## config.mk

```make
export PLATFORM = ihp-sg13g2
export DESIGN_NAME = hash_batch_job_buffer
export DESIGN_NICKNAME = d
export VERILOG_FILES = /design/src/rtl/hash_batch_job_buffer.sv
export SDC_FILE = /design/constraint.sdc
export NUM_CORES = 2
export LEC_CHECK = 0
export BUFFER_PORTS_ARGS = -buffer_cell sg13g2_buf_2
export CORE_MARGIN = 30
export CORE_UTILIZATION = 65
export DETAILED_ROUTE_END_ITERATION = 16
export HOLD_SLACK_MARGIN = 0.08
export PLACE_DENSITY = 0.88
export SYNTH_ARGS = -nofsm -noshare
export SYNTH_HDL_FRONTEND = slang
export SYNTH_SLANG_ARGS = --single-unit
```

## constraint.sdc

```tcl
create_clock -name clk -period 4.23 [get_ports clk]
set_clock_uncertainty 0.2 [all_clocks]
set_input_delay 0.2115 -clock clk [delete_from_list [all_inputs] [get_ports clk]]
set_output_delay 0.2115 -clock clk [all_outputs]
set_load 0.01 [all_outputs]
```

## src/rtl/hash_batch_job_buffer.sv

```systemverilog
// Show-ahead batch FIFO in front of one match PE: tags the first batch of each job,
// counts complete jobs still buffered and flags batches routed to the wrong PE.
`ifndef ADDR_WIDTH
`define ADDR_WIDTH 32
`endif
`ifndef HASH_ISSUE_WIDTH
`define HASH_ISSUE_WIDTH 4
`endif
`ifndef META_MATCH_LEN_WIDTH
`define META_MATCH_LEN_WIDTH 5
`endif
`ifndef NUM_JOB_PE_LOG2
`define NUM_JOB_PE_LOG2 2
`endif
`ifndef JOB_LEN_LOG2
`define JOB_LEN_LOG2 12
`endif

module hash_batch_job_buffer #(
   parameter logic [`NUM_JOB_PE_LOG2-1:0] IDX   = '0,
   parameter int                          DEPTH = 8
) (
   input  logic                                                clk,
   input  logic                                                rst_n,
   input  logic                                                i_valid,
   input  logic [`ADDR_WIDTH-1:0]                              i_head_addr,
   input  logic [`HASH_ISSUE_WIDTH-1:0]                        i_history_valid,
   input  logic [`HASH_ISSUE_WIDTH*`ADDR_WIDTH-1:0]            i_history_addr,
   input  logic [`HASH_ISSUE_WIDTH*`META_MATCH_LEN_WIDTH-1:0]  i_meta_match_len,
   input  logic [`HASH_ISSUE_WIDTH-1:0]                        i_meta_match_can_ext,
   input  logic                                                i_delim,
   output logic                                                i_ready,
   output logic                                                o_valid,
   output logic [`ADDR_WIDTH-1:0]                              o_head_addr,
   output logic [`HASH_ISSUE_WIDTH-1:0]                        o_history_valid,
   output logic [`HASH_ISSUE_WIDTH*`ADDR_WIDTH-1:0]            o_history_addr,
   output logic [`HASH_ISSUE_WIDTH*`META_MATCH_LEN_WIDTH-1:0]  o_meta_match_len,
   output logic [`HASH_ISSUE_WIDTH-1:0]                        o_meta_match_can_ext,
   output logic                                                o_delim,
   output logic                                                o_job_first,
   input  logic                                                o_ready,
   output logic [$clog2(DEPTH):0]                              o_pending_jobs,
   output logic                                                o_err
);

   localparam int PW = $clog2(DEPTH);
   localparam int CW = PW + 1;
   localparam logic [CW-1:0] FULL_CNT = CW'(DEPTH);

   function automatic logic [`NUM_JOB_PE_LOG2-1:0] pe_field(input logic [`ADDR_WIDTH-1:0] addr);
      return addr[`JOB_LEN_LOG2 +: `NUM_JOB_PE_LOG2];
   endfunction

   logic [`ADDR_WIDTH-1:0]                             mem_head_addr_r  [DEPTH];
   logic [`HASH_ISSUE_WIDTH-1:0]                       mem_hist_valid_r [DEPTH];
   logic [`HASH_ISSUE_WIDTH*`ADDR_WIDTH-1:0]           mem_hist_addr_r  [DEPTH];
   logic [`HASH_ISSUE_WIDTH*`META_MATCH_LEN_WIDTH-1:0] mem_mml_r        [DEPTH];
   logic [`HASH_ISSUE_WIDTH-1:0]                       mem_can_ext_r    [DEPTH];
   logic                                               mem_delim_r      [DEPTH];
   logic                                               mem_first_r      [DEPTH];

   logic [PW-1:0] wr_ptr_r;
   logic [PW-1:0] rd_ptr_r;
   logic [CW-1:0] count_r;
   logic [CW-1:0] pending_r;
   logic          in_first_r;
   logic          err_r;
   logic          push_s;
   logic          pop_s;
   logic          push_delim_s;
   logic          pop_delim_s;

   // Handshake qualifiers derived only from registered occupancy.
   always_comb begin
      i_ready      = (count_r != FULL_CNT);
      o_valid      = (count_r != {CW{1'b0}});
      push_s       = i_valid && i_ready;
      pop_s        = o_valid && o_ready;
      push_delim_s = push_s && i_delim;
      pop_delim_s  = pop_s && mem_delim_r[rd_ptr_r];
   end

   // Storage array; intentionally not reset.
   always_ff @(posedge clk) begin
      if (push_s) begin
         mem_head_addr_r[wr_ptr_r]  <= i_head_addr;
         mem_hist_valid_r[wr_ptr_r] <= i_history_valid;
         mem_hist_addr_r[wr_ptr_r]  <= i_history_addr;
         mem_mml_r[wr_ptr_r]        <= i_meta_match_len;
         mem_can_ext_r[wr_ptr_r]    <= i_meta_match_can_ext;
         mem_delim_r[wr_ptr_r]      <= i_delim;
         mem_first_r[wr_ptr_r]      <= in_first_r;
      end
   end

   // Pointers and occupancy.
   always_ff @(posedge clk or negedge rst_n) begin
      if (!rst_n) begin
         wr_ptr_r <= {PW{1'b0}};
         rd_ptr_r <= {PW{1'b0}};
         count_r  <= {CW{1'b0}};
      end else begin
         if (push_s) begin
            wr_ptr_r <= wr_ptr_r + {{(PW-1){1'b0}}, 1'b1};
         end
         if (pop_s) begin
            rd_ptr_r <= rd_ptr_r + {{(PW-1){1'b0}}, 1'b1};
         end
         case ({push_s, pop_s})
            2'b10:   count_r <= count_r + {{(CW-1){1'b0}}, 1'b1};
            2'b01:   count_r <= count_r - {{(CW-1){1'b0}}, 1'b1};
            default: count_r <= count_r;
         endcase
      end
   end

   // Job boundary tracking, complete-job count and sticky routing error.
   always_ff @(posedge clk or negedge rst_n) begin
      if (!rst_n) begin
         in_first_r <= 1'b1;
         pending_r  <= {CW{1'b0}};
         err_r      <= 1'b0;
      end else begin
         if (push_s) begin
            in_first_r <= i_delim;
         end
         case ({push_delim_s, pop_delim_s})
            2'b10:   pending_r <= pending_r + {{(CW-1){1'b0}}, 1'b1};
            2'b01:   pending_r <= pending_r - {{(CW-1){1'b0}}, 1'b1};
            default: pending_r <= pending_r;
         endcase
         if (push_s && (pe_field(i_head_addr) != IDX)) begin
            err_r <= 1'b1;
         end
      end
   end

   // Show-ahead head entry; when empty the first tag reports the next push.
   always_comb begin
      o_head_addr          = mem_head_addr_r[rd_ptr_r];
      o_history_valid      = mem_hist_valid_r[rd_ptr_r];
      o_history_addr       = mem_hist_addr_r[rd_ptr_r];
      o_meta_match_len     = mem_mml_r[rd_ptr_r];
      o_meta_match_can_ext = mem_can_ext_r[rd_ptr_r];
      o_delim              = mem_delim_r[rd_ptr_r];
      o_pending_jobs       = pending_r;
      o_err                = err_r;
      if (o_valid) begin
         o_job_first = mem_first_r[rd_ptr_r];
      end else begin
         o_job_first = in_first_r;
      end
   end

endmodule

```

Word level (Yosys, flattened, before mapping)

Memories as Yosys holds them, arrays and structs flattened.
Cells that the tools add are included.
W data, S select, Z words.

Flip-flop bits (word level): 16
Memory bits (writable): 1520
Output and inout bits: 197
Logic and storage cells: 38
Memories: 7

Add/subtract/negate cells: 6
Eq/ne operators: 5
Muxes and demuxes: 5
Reduce and logical (&&, ||, !) cells: 9

Memories:

| name             | depth | width | rd ports | clocked after memory_dff | write ports | RTL line | text |
|---|---|---|---|---|---|---|---|
| mem_hist_addr_r  | 8     | 128   | 1        | 0                        | 1           | 56       | `` logic [`HASH_ISSUE_WIDTH*`ADDR_WIDTH-1:0] mem_hist_addr_r [DEPTH]; `` |
| mem_head_addr_r  | 8     | 32    | 1        | 0                        | 1           | 54       | `` logic [`ADDR_WIDTH-1:0] mem_head_addr_r [DEPTH]; `` |
| mem_mml_r        | 8     | 20    | 1        | 0                        | 1           | 57       | `` logic [`HASH_ISSUE_WIDTH*`META_MATCH_LEN_WIDTH-1:0] mem_mml_r [DEPTH]; `` |
| mem_can_ext_r    | 8     | 4     | 1        | 0                        | 1           | 58       | `` logic [`HASH_ISSUE_WIDTH-1:0] mem_can_ext_r [DEPTH]; `` |
| mem_hist_valid_r | 8     | 4     | 1        | 0                        | 1           | 55       | `` logic [`HASH_ISSUE_WIDTH-1:0] mem_hist_valid_r [DEPTH]; `` |
| mem_delim_r      | 8     | 1     | 1        | 0                        | 1           | 59       | `logic mem_delim_r [DEPTH];` |
| +1 memories      | -     | -     | -        | -                        | -           | -        |  |

Operator list:

| operator              | number |
|---|---|
| $pmux W4 S2           | 2 |
| $add A4 B1 Y4 const B | 2 |
| $sub A4 B1 Y4 const B | 2 |
| $add A3 B1 Y3 const B | 2 |
| $reduce_bool A2 Y1    | 3 |
| $logic_and A1 B1 Y1   | 5 |
| $eq A2 B1 Y1 const B  | 2 |
| $eq A2 B2 Y1 const B  | 2 |
| $ne A4 B4 Y1 const B  | 1 |
| $reduce_bool A4 Y1    | 1 |
| $mux W1               | 3 |

Logic depth before layout (Yosys ltp)

Depth after elaboration: 5
Mapped depth: 10
Depth with buffers taken out: 5

Worst setup path before layout

Ideal clock, no wire load.

Kind: register to output
From: reg rd_ptr_r[0]
To: out o_meta_match_len[12]
Arrival: 1.096 ns
Required time: 3.818 ns
Path slack: 2.723 ns
Stages on the path, launching flop included: 7
Path buffers: 4
Cells stage by stage: dfrbpq_1 -> buf_2 -> buf_4 -> buf_4 -> buf_4 -> mux4_1 -> mux2_1

Word-level cells in the longest chain between the ends: 1

Ends and longest elaborated chain:

| element                | RTL line | text |
|---|---|---|
| from (decl)            | 63       | `logic [PW-1:0] rd_ptr_r;` |
| from (signal assigned) | 100      | `rd_ptr_r <= {PW{1'b0}};` |
| from (signal assigned) | 107      | `rd_ptr_r <= rd_ptr_r + {{(PW-1){1'b0}}, 1'b1};` |
| $mem_v2 Z8 W20         | -        |  |
| to (decl)              | 37       | `` output logic [`HASH_ISSUE_WIDTH*`META_MATCH_LEN_WIDTH-1:0] o_meta_match_len, `` |

No other way between the ends.

Final worst setup path

From: reg rd_ptr_r[0]
To: out o_history_valid[3]

Word-level cells in the longest chain between the ends: 1

Ends and longest elaborated chain:

| element       | RTL line | text |
|---|---|---|
| $mem_v2 Z8 W4 | -        |  |
| to (decl)     | 35       | `` output logic [`HASH_ISSUE_WIDTH-1:0] o_history_valid, `` |

No other way between the ends.

==> results.py <==
metrics = {
    "timing": {
        "setup-tns-final_ns": 0,
        "finalSetupViolCount": 0,
        "fin_ws_ns": 1.28,
        "worst_slew_pin_slew_ns": 1.04,
        "timing.fmax_ghz": 0.339,
        "drv_fanout": 1,
        "slew_viol_final": 0,
        "rsz0062_at_grt": "no",
        "relSlewSlack": 0.585,
        "hold_violations": 0,
        "whs_ns": 0.0821,
        "min_period_ns": 2.95,
        "period_share": 0.697,
    },
    "global_route": {
        "overflow": 0,
        "antenna_found_initial": 0,
        "grt_pass1_vias": 44212,
        "grt_pass1_wl_mm": 359,
        "grt_usage": 0.119,
        "grt_max_degree": 17,
    },
    "worst_setup_path": {
        "setup.worst_path.start_class": "flop",
        "reg2reg_depth": 8,
        "r2r-start": "count_r[1]",
        "crit_fanout": 8,
        "end_kind": "output pin",
        "crit_type": "reg2out",
        "rrSetupSlack_ns": 1.39,
        "crit_start": "rd_ptr_r[0]",
        "cp.required_ns": 3.82,
        "crit_end": "o_history_valid[3]",
        "arrival_ns": 2.54,
        "r2r_end": "mem_hist_addr_r[1][19]",
    },
    "placement": {
        "portBuffers": 389,
        "dp_hpwl_mm": 168,
        "place_ws_ns": 1.36,
        "place_area_um2": 139000,
        "gp_congestion": 0.532,
    },
    "cts": {
        "cts_resized": 0,
        "clock_latency_ns": 0.43,
        "htree_levels": 5,
        "cts_tree": "built",
        "root_buffer": "buf_16",
        "cts_sinks": 1536,
        "clk_pin_slew_ns": 0.02,
        "cts_setup_buffers": 0,
        "cts_max_path_buffers": 4,
        "numCtsBuffers": 241,
    },
    "yosys": {
        "synthSimpleGateAreaFrac": 0.00339,
        "synth_comb_area_leader": "multiplexers",
        "postSynthAreaPerCell_um2": 30.6,
        "synth.distinct_cells": 31,
        "yosysWarningCount": 1,
        "ys_ff_latch": 1536,
        "ys_seq_area_frac": 0.586,
        "synthMuxAreaShare": 0.354,
        "synth_compound_area_frac": 0.00112,
        "syn_area_um2": 128000,
        "synth-xor-area-share": 0.00170,
        "synth_cells": 4195,
    },
    "floorplanning": {
        "ios": 390,
        "taps": 0,
        "core.rowCount": 117,
        "dieArea_um2": 254000,
        "initial_utilization": 0.654,
        "die_y_um": 504,
        "core-area_um2": 196000,
        "die_x_um": 504,
    },
    "detailed_routing": {
        "drc": 0,
        "drt-total-wl_mm": 242,
        "drt-pass1-iter-count": 5,
        "metal2_length_mm": 136,
        "via_count": 40191,
        "wl_metal3_mm": 101,
        "via_per_inst": 6.19,
        "final_antenna_net_count": 0,
        "dr.first_iter.drc_count": 2074,
        "wl_metal4_mm": 5.36,
        "routedWlPerCell_um": 37.3,
    },
    "worst_hold_path": {
        "worstHoldPathType": "reg2reg",
    },
    "status": {
        "violations": "fanout limit",
        "outcome": "complete, but fails checks",
    },
    "pwr": {
        "ir_worst_vdd_mv": 6.84,
        "p_leak_nw": 4130,
        "pwr_density_cell_nw_per_um2": 417,
    },
    "final_layout": {
        "area_growth_pct": 19.7,
        "final_common_cell": "mux2_1",
        "layout.nets": 6686,
        "diodes": 0,
        "layout.cells.most_common_list": "mux2_1 (1706), dfrbpq_1 (1536), tiehi (1520)",
        "design_area_um2": 154000,
        "drive_gt1_frac": 0.103,
    },
    "job": {
        "maxCapViolCount": 0,
    },
}
-- cell type report --
type                       count  area, µm²
fill                        6165      42800
multi-input combinational   2162      46200
sequential                  1536      75200
clock buffer                 241      10900
tie                         1520      11000
inverter                       6       32.7
timing repair buffer        1026      10100
-- critical path, stage by stage (launching register included) --
cell,delay [ns]
dfrbpq_1,0.43
buf_1,0.27
buf_1,0.38
buf_1,0.44
mux4_1,0.33
mux2_1,0.15
buf_2,0.11
-- power by group --
| part | switching (mW) | internal, mW | total (mW) |
|---|---|---|---|
| registers | 2.83 | 29.7 | 32.5 |
| logic | 7.51 | 11.4 | 18.9 |
| clock network | 4.26 | 8.28 | 12.5 |
-- per-stage QoR --
stage                     power [mW]  instances   util
after floorplan                 45.6       5714      -
after global placement          50.2       6052  0.710
after detailed placement        50.9       6052  0.710
after CTS                       63.9       6491  0.782
after global routing            66.3       6491  0.782
final                           64.0       6491  0.782
-- Yosys cell counts (all sizes together) --
library cell / instances / area, µm²
nor2b: 1 / 9.07
mux4: 380 / 14500
or3: 2 / 25.4
nor3: 2 / 25.4
nor4: 1 / 21.8
nand4: 6 / 65.3
buf: 490 / 6820
nand2b: 3 / 27.2
a22oi: 1 / 10.8
or4: 1 / 14.5
and4: 1 / 14.5
dfrbpq: 1536 / 75200
tiehi: 1 / 7.26
inv: 6 / 32.7
or2: 1 / 9.07
nor2: 5 / 39.9
xor2: 3 / 43.5
and2: 1 / 9.07
nand2: 14 / 102
mux2: 1706 / 31000
a21oi: 3 / 32.7
o21ai: 11 / 99.8
xnor2: 12 / 174
nand3: 8 / 72.6
-- how the worst min path moves through the flow --
stage | endpoint | depth (start not counted) | start | slack, ns
4_1_cts | mem_hist_addr_r[0][99] | 3 | i_history_addr[99] | 0.08
6_report | mem_first_r[0] | 2 | mem_first_r[0] | 0.08
2_1_floorplan | mem_first_r[4] | 2 | mem_first_r[4] | 0.06
3_3_place_gp | mem_first_r[0] | 2 | mem_first_r[0] | 0.07
3_5_place_dp | mem_first_r[0] | 2 | mem_first_r[0] | 0.08
5_1_grt | mem_first_r[4] | 2 | mem_first_r[4] | 0.1
-- registers in the layout, summed over array words and instances (netlist names) --
name              cells
wr_ptr_r              3
mem_first_r           8
o_err                 1
mem_head_addr_r     256
mem_hist_addr_r    1024
in_first_r            1
mem_mml_r           160
count_r               4
mem_hist_valid_r     32
mem_delim_r           8
o_pending_jobs        4
rd_ptr_r              3
mem_can_ext_r        32
-- layer usage --
metal,GRT usage,share of wire,vias to the layer above
Metal1,-,-,20183
Metal2,0.306,0.56,19323
Metal3,0.180,0.42,683
Metal4,0.00273,0.022,2
Metal5,0,0.000079,-
-- repair_timing --
action,in CTS,in global routing
hold buffers,198,0
setup endpoints to repair,0,0
hold endpoints to repair,1543,0
-- cells by family after synthesis --
kind of cell | Yosys count
flops | 1536
other cells | 1
mux | 2086
compound gates | 15
xor+xnor | 15
buf+inv | 496
simple gates | 46
Power figures use the tool's default switching activity.
